## src/rtl/pwm_bank.sv

```systemverilog
// pwm_bank: multi-channel PWM generator sharing one prescaled period counter.
// Duty changes take effect only at period boundaries, so outputs never glitch.
// Optional feature macro: PWM_BANK_FADE_EN -- when defined, each channel ramps
// toward its target by at most FADE_STEP per period; otherwise the duty jumps
// straight to the target at every boundary and FADE_STEP is ignored.
module pwm_bank #(
  parameter int NUM_CHANNELS = 7,
  parameter int DUTY_WIDTH   = 8,
  parameter int PRESCALE     = 1
) (
  input  logic                               CLK,
  input  logic                               RESET,
  input  logic [NUM_CHANNELS*DUTY_WIDTH-1:0] DUTY_TARGET,
  input  logic [DUTY_WIDTH-1:0]              FADE_STEP,
  output logic [NUM_CHANNELS-1:0]            PWM_OUT,
  output logic [NUM_CHANNELS*DUTY_WIDTH-1:0] CUR_DUTY,
  output logic                               PERIOD_START,
  output logic                               FADE_DONE
);

  localparam int W     = DUTY_WIDTH;
  localparam int PRE_W = (PRESCALE > 1) ? $clog2(PRESCALE) : 1;
  localparam logic [PRE_W-1:0] PRE_LAST = PRE_W'(PRESCALE - 1);
  // Last counter value of a period: 2^W-2, so a period is 2^W-1 ticks long.
  localparam logic [W-1:0]     CNT_LAST = {{(W-1){1'b1}}, 1'b0};

  logic [PRE_W-1:0]          pre_q, pre_d;
  logic [W-1:0]              cnt_q, cnt_d;
  logic [NUM_CHANNELS*W-1:0] cur_q, cur_d;
  logic [NUM_CHANNELS-1:0]   pwm_q, pwm_d;
  logic                      period_start_q;
  logic                      fade_done_q, fade_done_d;
  logic                      tick;
  logic                      boundary;

`ifdef PWM_BANK_FADE_EN
  // One boundary's worth of movement toward the target, computed in W+1 bits
  // so neither the upward sum nor the downward limit can wrap.
  function automatic logic [W-1:0] step_duty(input logic [W-1:0] cur,
                                             input logic [W-1:0] tgt,
                                             input logic [W-1:0] step);
    logic [W:0] up_sum;
    logic [W:0] dn_limit;
    up_sum   = {1'b0, cur} + {1'b0, step};
    dn_limit = {1'b0, tgt} + {1'b0, step};
    if (step == '0 || cur == tgt) return tgt;
    else if (cur < tgt)           return (up_sum >= {1'b0, tgt}) ? tgt : up_sum[W-1:0];
    else                          return (dn_limit >= {1'b0, cur}) ? tgt : cur - step;
  endfunction
`else
  // FADE_STEP has no function without fading; fold it into a sink.
  logic unused_fade_step;
  assign unused_fade_step = ^FADE_STEP;
`endif

  // Shared prescaler and period counter; boundary marks the last tick of a period.
  always_comb begin
    tick     = (pre_q == PRE_LAST);
    pre_d    = tick ? '0 : pre_q + PRE_W'(1);
    boundary = tick && (cnt_q == CNT_LAST);
    cnt_d    = cnt_q;
    if (tick) cnt_d = (cnt_q == CNT_LAST) ? '0 : cnt_q + W'(1);
  end

  // Per-channel duty update at boundaries, PWM compare and all-channels-done flag.
  always_comb begin
    // NOTE: every output of this block gets a default first, so no path leaves
    // a variable unassigned and no latch is inferred.
    cur_d       = cur_q;
    pwm_d       = '0;
    fade_done_d = 1'b1;
    for (int i = 0; i < NUM_CHANNELS; i++) begin
      if (boundary) begin
`ifdef PWM_BANK_FADE_EN
        cur_d[i*W +: W] = step_duty(cur_q[i*W +: W], DUTY_TARGET[i*W +: W], FADE_STEP);
`else
        cur_d[i*W +: W] = DUTY_TARGET[i*W +: W];
`endif
      end
      pwm_d[i] = (cnt_q < cur_q[i*W +: W]);
      if (cur_d[i*W +: W] != DUTY_TARGET[i*W +: W]) fade_done_d = 1'b0;
    end
  end

  // State registers; a synchronous reset aborts the current period and any fade.
  always_ff @(posedge CLK) begin
    // NOTE: sequential state uses non-blocking assignments only, so every
    // register samples the pre-edge values regardless of statement order.
    if (RESET) begin
      pre_q          <= '0;
      cnt_q          <= '0;
      cur_q          <= '0;
      pwm_q          <= '0;
      period_start_q <= 1'b0;
      fade_done_q    <= 1'b1;
    end else begin
      pre_q          <= pre_d;
      cnt_q          <= cnt_d;
      cur_q          <= cur_d;
      pwm_q          <= pwm_d;
      period_start_q <= boundary;
      fade_done_q    <= fade_done_d;
    end
  end

  assign PWM_OUT      = pwm_q;
  assign CUR_DUTY     = cur_q;
  assign PERIOD_START = period_start_q;
  assign FADE_DONE    = fade_done_q;

endmodule

```

## config.mk

```make
export PLATFORM = asap7
export DESIGN_NAME = pwm_bank
export DESIGN_NICKNAME = d
export VERILOG_FILES = /design/src/rtl/pwm_bank.sv
export SDC_FILE = /design/constraint.sdc
export NUM_CORES = 1
export LEC_CHECK = 0
export BUFFER_PORTS_ARGS = -buffer_cell BUFx2_ASAP7_75t_R
export CORE_AREA = 2.5 2.5 15.8 16
export CORNER = WC
export DETAILED_ROUTE_END_ITERATION = 6
export DIE_AREA = 0 0 18.3 18.5
export GPL_TIMING_DRIVEN = 0
export PLACE_DENSITY = 0.68
export SLEW_MARGIN = 15
export SYNTH_ARGS = -nofsm -noshare
export SYNTH_HDL_FRONTEND = slang
export SYNTH_SLANG_ARGS = --single-unit
export TNS_END_PERCENT = 30
```

## constraint.sdc

```tcl
# times in ps, capacitances in fF
create_clock -name CLK -period 800 [get_ports CLK]
set_input_delay 80 -clock CLK [delete_from_list [all_inputs] [get_ports CLK]]
set_output_delay 80 -clock CLK [all_outputs]
set_load 2 [all_outputs]
```

==> out/results.ini, run 1 <==
[drt]
drt_iter0_drc = 147
wire_per_inst_um = 2.764
detail-route-antenna-nets = 0
drt_pass1_iterations = 4
drc_errors = 0
wl_mm = 2.186
via_per_inst = 7.265
num_vias = 5747

[clocking]
cts_hold_buf = 0
cts-root-buf = BUFx4
htree_num_levels = 3
clock_latency_ps = 93
cts_buffer_depth = 2
ctsResizeCount = 0
clk_pin_slew_ps = 35
cts_setup_buffers = 0
cts_inserted_buffers = 9
cts_tree = built
cts_sinks = 74

[setup_path]
timing.critical_path.cells = BUFx4f > OR5x1 > OR5x1 > BUFx6f > BUFx6f > NAND2x1 > OA211x2 > BUFx2
worst-r2r-setup-slack_ps = 305
worstPathMaxFanout = 10
path_delay_family = simple AND/OR/NAND/NOR gates
arrival_ps = 569
slowest_stage = OR5x1
critical-path-max-stage-delay_ps = 91
reg2reg_from = cnt_q[1]
worstPathRequired_ps = 875
r2r_end = CUR_DUTY[16]
start_kind = flop
end_kind = flop
path_buf_inv = 4
reg2reg_depth = 8
worst-setup-path-type = flop to flop

[floorplan]
die_y_um = 18.50
core_area_um2 = 175.0
rows = 49
dieArea_um2 = 338.6
start_util_pct = 39.46
die_width_um = 18.30
io_pins = 131

[logic_synthesis]
ys_types = 35
synth.area.top_cells = DFFHQNx1 31%, OA211x2 11%, XNOR2x2 10%
yosys.area.top_type = DFFHQNx1
ys_seq_elements = 74
yosysWarnings = 1
syn_inst = 557
synth_top_area_share_pct = 31.24
avgSynthCellArea_um2 = 0.1240
synth_nets = 623
ys_seq_area_share_pct = 31.24
syn_area_um2 = 69.07

[min_path]
whs_endpoint = PERIOD_START
min_from = RESET
hp-class = input port to flop
hold_depth = 2

[timing]
setup_viol = 0
tightest_slew_ps = 159.8
fmax_mhz = 2022
rsz0062_at_grt = no
fin_skew_ps = 5.729
hold_viol = 0
maxSlewHeadroom_pct = 50.05
finalCritPeriodShare_pct = 61.82
tns_ps = 0
slew_viol_final = 0
min_period_ps = 494.5

[grt]
grt_pass1_wl_mm = 3.103
grt_max_degree = 12
grtUsageTotal_pct = 7.587
grt_pass1_vias = 5093
grt.overflow.total = 0

[placed_design]
gp_congestion = 0.5974
dp_cells = 777
post-dp-hpwl_mm = 1.744
port_buffers = 122

[power_and_ir_drop]
peakVddDrop_v = 0.001071
p_per_area_nw_per_um2 = 2042
clkPwrFrac_pct = 38.5
p_int_uw = 129.5
netSwitchingFraction_pct = 22.59
p_leak_uw = 1.266
power_frac_seq_pct = 51.2
switching_power_uw = 38.16
comb_power_share_pct = 10.3

[outcome]
status = complete, no violations

[cells_and_area]
antenna_cells = 0
final_net_count = 756
syn2layout_area_growth_pct = 19.78
instances_no_fill = 791
mostFrequentLayoutCells = 187 x BUFx2, 79 x INVx1, 74 x DFFHQNx1
layout_commonest_cell = BUFx2
drive_gt1_share_pct = 54.11

[flow_run]
cap_violations = 0

==> Yosys cell counts (all sizes together) <==
master,instances
XOR2,2
OAI21,5
AO22,8
AO32,1
OA22,3
AO21,14
AOI221,4
DFFHQN,74
OA21,5
OR2,4
INV,79
AOI211,1
OR4,10
OA31,2
XNOR2,45
OA222,2
TIELO,1
AND3,9
OR3,9
AOI22,10
AND2,13
AO222,5
NAND2,73
AOI21,1
AND4,1
OAI22,2
BUF,86
OR5,8
AO221,7
NOR2,1
OA211,65
MAJ,7
==> worst reg2reg max path: cells and delay by family (launching register included) <==
| kind | cells | stage delay (ps) |
|---|---|---|
| AND/OR/NAND/NOR | 3 | 190 |
| buffers and inverters | 4 | 163 |
| flip-flops | 1 | 82 |
| AO/OA/AOI/OAI | 1 | 43 |
==> power groups by stage <==
| stage | clock network, uW | logic [uW] | registers, uW |
|---|---|---|---|
| after global routing | 68.2 | 17.8 | 86.4 |
| final | 65.1 | 17.4 | 86.5 |
| after CTS | 65.5 | 17.1 | 86.5 |
| after global placement | 0 | 16.9 | 90.0 |
| after floorplan | 0 | 9.39 | 89.9 |
| after detailed placement | 0 | 17.1 | 90.0 |
==> area by class of cell <==
class / instances / area, um^2
buffer: 86 / 6.896
clock buffer: 14 / 1.910
fill: 906 / 92.31
inverter: 79 / 3.455
multi-input combinational: 317 / 37.09
sequential: 74 / 21.58
tap: 98 / 2.858
tie: 1 / 0.04374
timing repair buffer: 122 / 8.894
==> flip-flops by register name, indices dropped and copies added (netlist names) <==
name,cells
cnt_q,8
CUR_DUTY,56
PWM_OUT,7
pre_q,1
PERIOD_START,1
FADE_DONE,1
==> logic make-up (layout without fill, tap and decap cells) <==
kind of cell | count (synthesis) | after routing | share of synthesized area [%]
AND/OR/NAND/NOR | 128 | 128 | 16.78
XOR/XNOR | 47 | 47 | 10.91
flip-flops | 74 | 74 | 31.24
AO/OA/AOI/OAI | 135 | 135 | 24.68
adder cells (fa/ha/maj) | 7 | 7 | 1.330
other | 1 | 1 | 0.06333
buffers and inverters | 165 | 301 | 14.99
==> routing by layer <==
| metal | wire, um | global-route usage (%) | up-vias |
|---|---|---|---|
| M2 | 817 | 16.44 | 3116 |
| M7 | 0 | 0 | - |
| M3 | 944 | 13.79 | 438 |
| M5 | 112 | 2.935 | 0 |
| M1 | - | - | 2113 |
| M6 | 0 | 0 | 0 |
| M4 | 312 | 4.024 | 80 |
==> stage by stage <==
step	total power (uW)	hold slack, ps	area, um^2	utilization [%]	worst slack, ps
after detailed placement	107.0	129.2	80.82	46.17	312.5
final	168.9	29.25	82.73	47.26	305.5
after global placement	106.9	126.4	80.82	46.17	319.0
after floorplan	99.32	75.35	69.07	-	344.4
after CTS	169.1	25.55	82.73	47.26	309.5
after global routing	172.4	26.31	82.73	47.26	295.5
==> how the worst max path moves through the flow <==
stage	from	endpoint	slack [ps]	depth (start not counted)
after global placement	cnt_q[1]	CUR_DUTY[51]	319	8
after detailed placement	cnt_q[1]	CUR_DUTY[16]	312	8
after CTS	cnt_q[1]	CUR_DUTY[16]	309	8
after floorplan	cnt_q[1]	CUR_DUTY[11]	344	8
after global routing	cnt_q[1]	CUR_DUTY[6]	295	8
final	cnt_q[1]	CUR_DUTY[16]	305	8
Note: power is estimated with default switching activity, not from simulation.
==> run 2: changes to the inputs <==
Settings changed: ABC_AREA from default to 1, CORE_AREA 2.5 2.5 15.8 16 to 2.5 2.5 17.1 17.3, DIE_AREA 0 0 18.3 18.5 to 0 0 19.6 19.8, PLACE_DENSITY 0.68 to 0.69.
Clock period 800 ps to 430 ps, I/O delays scaled along.
==> run 2 against run 1 <==
  * Critical endpoint is now FADE_DONE
  * Non-clock buffer count grew 45
  * The flow now finishes with violations (setup timing)
  * Sequential power grew 85%
  * Cell count grew 32%
  * Final area grew 25%
==> out/results.ini, run 2 <==
[logic_synthesis]
syn_inst = 757  ; +36%
netlist_top_cells_count = 147 x NAND2x1, 129 x INVx1, 89 x OAI21x1, 74 x DFFHQNx1, 73 x BUFx2
ys_seq_area_share_pct = 25.94  ; -5.3 points
synth.area.top_cells = DFFHQNx1 26%, NAND2x1 15%, OAI21x1 12%
ys_seq_elements = 74  ; unchanged
yosysWarnings = 1  ; unchanged
synth_top_area_share_pct = 25.94  ; -5.3 points
synth.most_common_cell = NAND2x1
ys_types = 34  ; -2.9%
avgSynthCellArea_um2 = 0.1099  ; -11%
synth_nets = 823  ; +32%
async_flop_share_pct = 0  ; unchanged
yosys.area.top_type = DFFHQNx1
syn_area_um2 = 83.18  ; +20%
synth-main-ff-cell = DFFHQNx1

[cells_and_area]
layout_commonest_cell = BUFx2
mostFrequentLayoutCells = 206 x BUFx2, 146 x NAND2x1, 126 x INVx1
drive_gt1_share_pct = 38.50  ; -16 points
instances_no_fill = 1043  ; +32%
antenna_cells = 0  ; unchanged
final_net_count = 996  ; +32%
syn2layout_area_growth_pct = 24.57
fin_util_pct = 48.93  ; +1.7 points
fin_area_um2 = 103.6  ; +25%
largest_reg_flops = 56  ; unchanged

[setup_path]
end_kind = flop
critical-path-max-stage-delay_ps = 95  ; +3 ps
arrival_ps = 559  ; -10 ps
slowest_stage = DFFHQNx1
path_buf_inv = 4  ; unchanged
cp.depth = 14  ; +6
reg2reg_depth = 14  ; +6
path_delay_family = simple AND/OR/NAND/NOR gates
worstPathMaxFanout = 10  ; unchanged
start_kind = flop
timing.critical_path.cells = INVx2 > NOR2x2 > INVx4 > BUFx3 > NOR3x2 > BUFx6f > OAI21x1 > NAND2x1 > NAND2x1 > NOR2x1 > NAND2x1 > NOR2x1 > NAND2x1 > OAI21x1
path_common_cell = NAND2x1
worst-setup-path-type = flop to flop
worst-r2r-setup-slack_ps = -38  ; -343 ps
worstPathRequired_ps = 521  ; -353 ps

[placed_design]
post-dp-hpwl_mm = 1.823  ; +4.5%
port_buffers = 121  ; -0.82%
place_ws_ps = -69.94  ; -382.4 ps
gp_congestion = 0.5698  ; -4.6%
dp_cells = 986  ; +27%
placed_cell_area_um2 = 95.56  ; +18%

[timing]
hold_viol = 0  ; unchanged
finalCritPeriodShare_pct = 108.8  ; +47 points
finalWorstSetupSlack_ps = -37.76  ; -343.2 ps
fmax_mhz = 2138  ; +5.7%
fin_skew_ps = 7.114  ; +1.385 ps
maxSlewHeadroom_pct = 61.79  ; +12 points
setup_viol = 35  ; +35
slew_viol_final = 0  ; unchanged
min_period_ps = 467.8  ; -26.77 ps
rsz0062_at_grt = yes
tightest_slew_ps = 122.3  ; -37.56 ps

[drt]
m2Wirelength_um = 914  ; +12%
wl_m3_mm = 1.189  ; +26%
detail-route-antenna-nets = 0  ; unchanged
drc_errors = 0  ; unchanged
drt_iter0_drc = 97  ; -34%
wl_m4_um = 298  ; -4.5%
wl_mm = 2.556  ; +17%
wire_per_inst_um = 2.451  ; -11%
drt_pass1_iterations = 4  ; unchanged
via_per_inst = 6.857  ; -5.6%
num_vias = 7152  ; +24%
top_layer = M5

[power_and_ir_drop]
clkPwrFrac_pct = 37.1  ; -1.4 points
peakVddDrop_v = 0.001192  ; +11%
p_leak_uw = 1.557  ; +23%
comb_power_share_pct = 13.6  ; +3.3 points
p_int_uw = 237.7  ; +84%
power_frac_seq_pct = 49.4  ; -1.8 points
p_per_area_nw_per_um2 = 3134  ; +54%
switching_power_uw = 85.52  ; +120%
netSwitchingFraction_pct = 26.33  ; +3.7 points

[grt]
grt_max_degree = 12  ; unchanged
grt_pass1_vias = 6388  ; +25%
grtUsageTotal_pct = 7.728  ; +0.14 points
grt_pass1_wl_mm = 3.648  ; +18%
grt.overflow.total = 0  ; unchanged

[floorplan]
start_util_pct = 39.27  ; -0.18 points
core_area_um2 = 211.8  ; +21%
io_pins = 131  ; unchanged
dieArea_um2 = 388.1  ; +15%
die_y_um = 19.80  ; +7.0%
rows = 54  ; +10%
die_width_um = 19.60  ; +7.1%

[clocking]
cts-root-buf = BUFx4
cts_inserted_buffers = 9  ; unchanged
clock_latency_ps = 96  ; +3 ps
cts_tree = built
cts_buffer_depth = 2  ; unchanged
cts_sinks = 74  ; unchanged
htree_num_levels = 3  ; unchanged
clk_pin_slew_ps = 37  ; +2 ps

[min_path]
hp-class = input port to flop
hold_depth = 3  ; +1

[outcome]
status = finished, violations left
violations = setup timing

[flow_run]
cap_violations = 0  ; unchanged

[run 2: cell types whose count changed after synthesis, moves of 12 or more]
cell and change:
OAI21x1 +84, NOR2x1 +44, OA211x2 -12, AOI21x1 +25, INVx1 +50, XNOR2x2 -45, NAND2x1 +74
[run 2: cell type report]
type                       count  area [um^2]
tie                            1      0.04374
tap                          108        3.149
clock buffer                  16        1.866
timing repair buffer         160        13.15
inverter                     133        6.065
buffer                        93        8.529
sequential                    74        21.58
multi-input combinational    458        49.24
fill                        1165        108.2
[run 2: cell families after synthesis]
| family | share of synthesized area (%) |
|---|---|
| compound gates | 32.73 |
| buf+inv | 16.00 |
| simple gates | 24.17 |
| flops | 25.94 |
| fa+ha+maj | 1.104 |
| other cells | 0.05259 |
[run 2: tightest hold or removal path, delay by kind of cell]
family,cells,cell delay (ps)
compound gates,2,63
buf+inv,1,26
[run 2: final timing paths]
check                  start           end
max                    pre_q     FADE_DONE
min          DUTY_TARGET[53]  CUR_DUTY[53]
max reg2reg            pre_q     FADE_DONE
min reg2reg     CUR_DUTY[15]    PWM_OUT[1]
[run 2: power groups by stage]
stage	sequential [uW]	clock, uW	combinational, uW
finish	160	120	44.1
global route	160	125	46.1
CTS	160	120	42.7
detailed placement	167	0	40.5
global placement	167	0	40.4
floorplan	167	0	27.0
[run 2: layer usage]
| metal | up-vias | track usage (%) |
|---|---|---|
| M1 | 2748 | - |
| M2 | 3859 | 16.16 |
| M3 | 454 | 15.15 |
| M4 | 91 | 3.281 |
| M5 | 0 | 3.133 |
| M6 | 0 | 0 |
| M7 | - | 0 |
[run 2: through the flow]
| stage | hold WS, ps | TNS, ps | total power [uW] |
|---|---|---|---|
| after global routing | 3.322 | -727.4 | 331.7 |
| final | 10.76 | -375.3 | 324.7 |
| after floorplan | 65.73 | -288.3 | 194.1 |
| after detailed placement | 99.81 | -3170 | 207.6 |
| after CTS | 8.072 | -394.6 | 322.9 |
| after global placement | 99.40 | -3231 | 207.5 |
[run 2: timing repair]
item,4_1_cts,5_1_grt
hold endpoints to repair,4,0
resized for setup,42,31
pin swaps,19,14
setup endpoints to repair,65,60
hold buffers,4,0
cloned,8,1
setup buffers,13,15
==> run 3: changes to the inputs <==
Settings changed: BUFFER_PORTS_ARGS -buffer_cell BUFx2_ASAP7_75t_R to default, DONT_BUFFER_PORTS from default to 1, PLACE_DENSITY 0.69 to 0.63.
==> run 3 against run 2 <==
  * Die area unchanged
  * Cell count fell by 12%
  * Clock skew is 0.69 ps lower
  * Final area down 9.5%
  * Highest routed layer unchanged
  * The run still ends with setup timing unresolved
  * Largest power group unchanged
  * Power up 4.9%
  * Wire length fell by 2.3%
  * Critical path type unchanged
==> out/results.ini, run 3 (synthesis gave the netlist of run 2 again) <==
[floorplan]
io_pins = 131  ; unchanged
die_width_um = 19.60  ; unchanged
start_util_pct = 39.27  ; unchanged
dieArea_um2 = 388.1  ; unchanged
rows = 54  ; unchanged
core_area_um2 = 211.8  ; unchanged
die_y_um = 19.80  ; unchanged

[drt]
wl_m4_um = 335  ; +12%
wire_per_inst_um = 2.736  ; +12%
m2Wirelength_um = 875  ; -4.3%
via_per_inst = 7.112  ; +3.7%
detail-route-antenna-nets = 0  ; unchanged
drt_iter0_drc = 149  ; +54%
drc_errors = 0  ; unchanged
drt_pass1_iterations = 4  ; unchanged
wl_m3_mm = 1.106  ; -7.0%
top_layer = M5
wl_mm = 2.498  ; -2.3%
num_vias = 6493  ; -9.2%

[placed_design]
post-dp-hpwl_mm = 1.824  ; about the same
port_buffers = 0  ; -100%
placed_cell_area_um2 = 86.74  ; -9.2%
gp_congestion = 0.5671  ; -0.47%

[clocking]
cts_buffer_depth = 2  ; unchanged
cts-root-buf = BUFx4
cts_sinks = 74  ; unchanged
clk_pin_slew_ps = 38  ; about the same
cts_inserted_buffers = 9  ; unchanged
cts_tree = built
htree_num_levels = 3  ; unchanged
clock_latency_ps = 97  ; about the same

[setup_path]
worstPathMaxFanout = 6  ; -4
crit_start = cnt_q[1]
reg2reg_from = cnt_q[1]
worst-setup-path-type = flop to flop
reg2reg_depth = 13  ; -1
worstPathRequired_ps = 521  ; about the same
arrival_ps = 556  ; -3 ps
start_kind = flop
worst-r2r-setup-slack_ps = -35  ; +3 ps
end_kind = flop

[timing]
slew_viol_final = 0  ; unchanged
min_period_ps = 464.7  ; -3.067 ps
finalWorstSetupSlack_ps = -34.69  ; +3.067 ps
finalCritPeriodShare_pct = 108.1  ; -0.71 points
setup_viol = 31  ; -11%
tightest_slew_ps = 124.7  ; +2.405 ps
fmax_mhz = 2152  ; +0.66%
rsz0062_at_grt = yes
hold_viol = 0  ; unchanged
maxSlewHeadroom_pct = 61.03  ; -0.75 points
fin_skew_ps = 6.426  ; -0.6883 ps

[flow_run]
cap_violations = 0  ; unchanged

[power_and_ir_drop]
power_uw = 340.6  ; +4.9%
p_per_area_nw_per_um2 = 3632  ; +16%
peakVddDrop_v = 0.001665  ; +40%
p_leak_uw = 1.312  ; -16%

[grt]
grt_pass1_wl_mm = 3.571  ; -2.1%
grtUsageTotal_pct = 7.664  ; -0.064 points
grt_pass1_vias = 5794  ; -9.3%
grt_max_degree = 14  ; +2
grt.overflow.total = 0  ; unchanged

[cells_and_area]
final_net_count = 866  ; -13%
fin_area_um2 = 93.78  ; -9.5%
layout_commonest_cell = NAND2x1
drive_gt1_share_pct = 28.32  ; -10 points
fin_util_pct = 44.28  ; -4.6 points
syn2layout_area_growth_pct = 12.74
mostFrequentLayoutCells = 146 x NAND2x1, 127 x INVx1, 89 x OAI21x1
nFillCells = 1184  ; +1.6%
antenna_cells = 0  ; unchanged
largest_reg_flops = 56  ; unchanged

[outcome]
status = finished, violations left
violations = setup timing

[min_path]
min_from = DUTY_TARGET[53]
hold_depth = 3  ; unchanged
hp-class = input port to flop

-- run 3: changes by cell type in the layout (fill, tap and decap cells not counted), sizes merged --
| cell | before | now |
|---|---|---|
| BUF | 269 | 136 |
| INV | 133 | 136 |
-- run 3: where the power goes --
group / total (uW) / switching (uW) / internal, uW / leakage [uW]
combinational: 32.7 / 20.3 / 11.3 / 1.08
sequential: 160 / 0.290 / 160 / 0.187
clock: 148 / 63.9 / 83.8 / 0.0470
-- run 3: layer usage --
| metal | track usage (%) | up-vias |
|---|---|---|
| M7 | 0 | - |
| M6 | 0 | 0 |
| M4 | 4.268 | 105 |
| M5 | 3.537 | 0 |
| M1 | - | 2488 |
| M3 | 14.19 | 416 |
| M2 | 15.73 | 3484 |
-- run 3: cell type report --
cell class              instances  area (um^2)  area share [%]
repair buffers                 30        2.741           2.923
multi-input cells             458        49.12           52.38
plain buffers                  93        8.675           9.251
well taps                     108        3.149           3.358
inverters                     133        6.022           6.421
clock inverters                 3       0.2479          0.2643
tie cells                       1      0.04374         0.04664
flip-flops and latches         74        21.58           23.01
clock buffers                  13        2.202           2.348
-- run 3: stage by stage --
stage               hold slack (ps)  instances  setup TNS (ps)  setup slack [ps]
finish                        7.131        913          -233.6            -34.69
global route                  1.215        913          -821.9            -48.43
CTS                           3.928        908          -153.8            -33.29
detailed placement            70.73        865           -3465            -76.31
global placement              69.97        865           -3479            -76.29
floorplan                     65.73        757          -288.3            -13.43
-- run 3: path summary, 6_finish.rpt --
| check | endpoint |
|---|---|
| max | FADE_DONE |
| min | CUR_DUTY[53] |
| max reg2reg | FADE_DONE |
| min reg2reg | cnt_q[0] |
-- run 3: worst max-delay path: stages (launching register included) --
cell and delay, ps:
DFFHQNx1 85, BUFx6f 33, INVx4 17, NAND3x2 45, NOR3x2 55, BUFx6f 46
OAI21x1 21, NAND2x1 20, NAND2x1 24, NOR2x1 19, NAND2x1 26, NOR2x1 27
NAND2x1 21, OAI21x1 15
-- run 3: timing repair --
action                                 in CTS  in global routing
hold buffers                               10                  0
setup buffers                              11                  3
cloned                                      6                  2
endpoints found under the hold margin       7                  0
pin swaps                                   8                  8
setup endpoints to repair                  65                 63
gates resized for setup                    38                 24
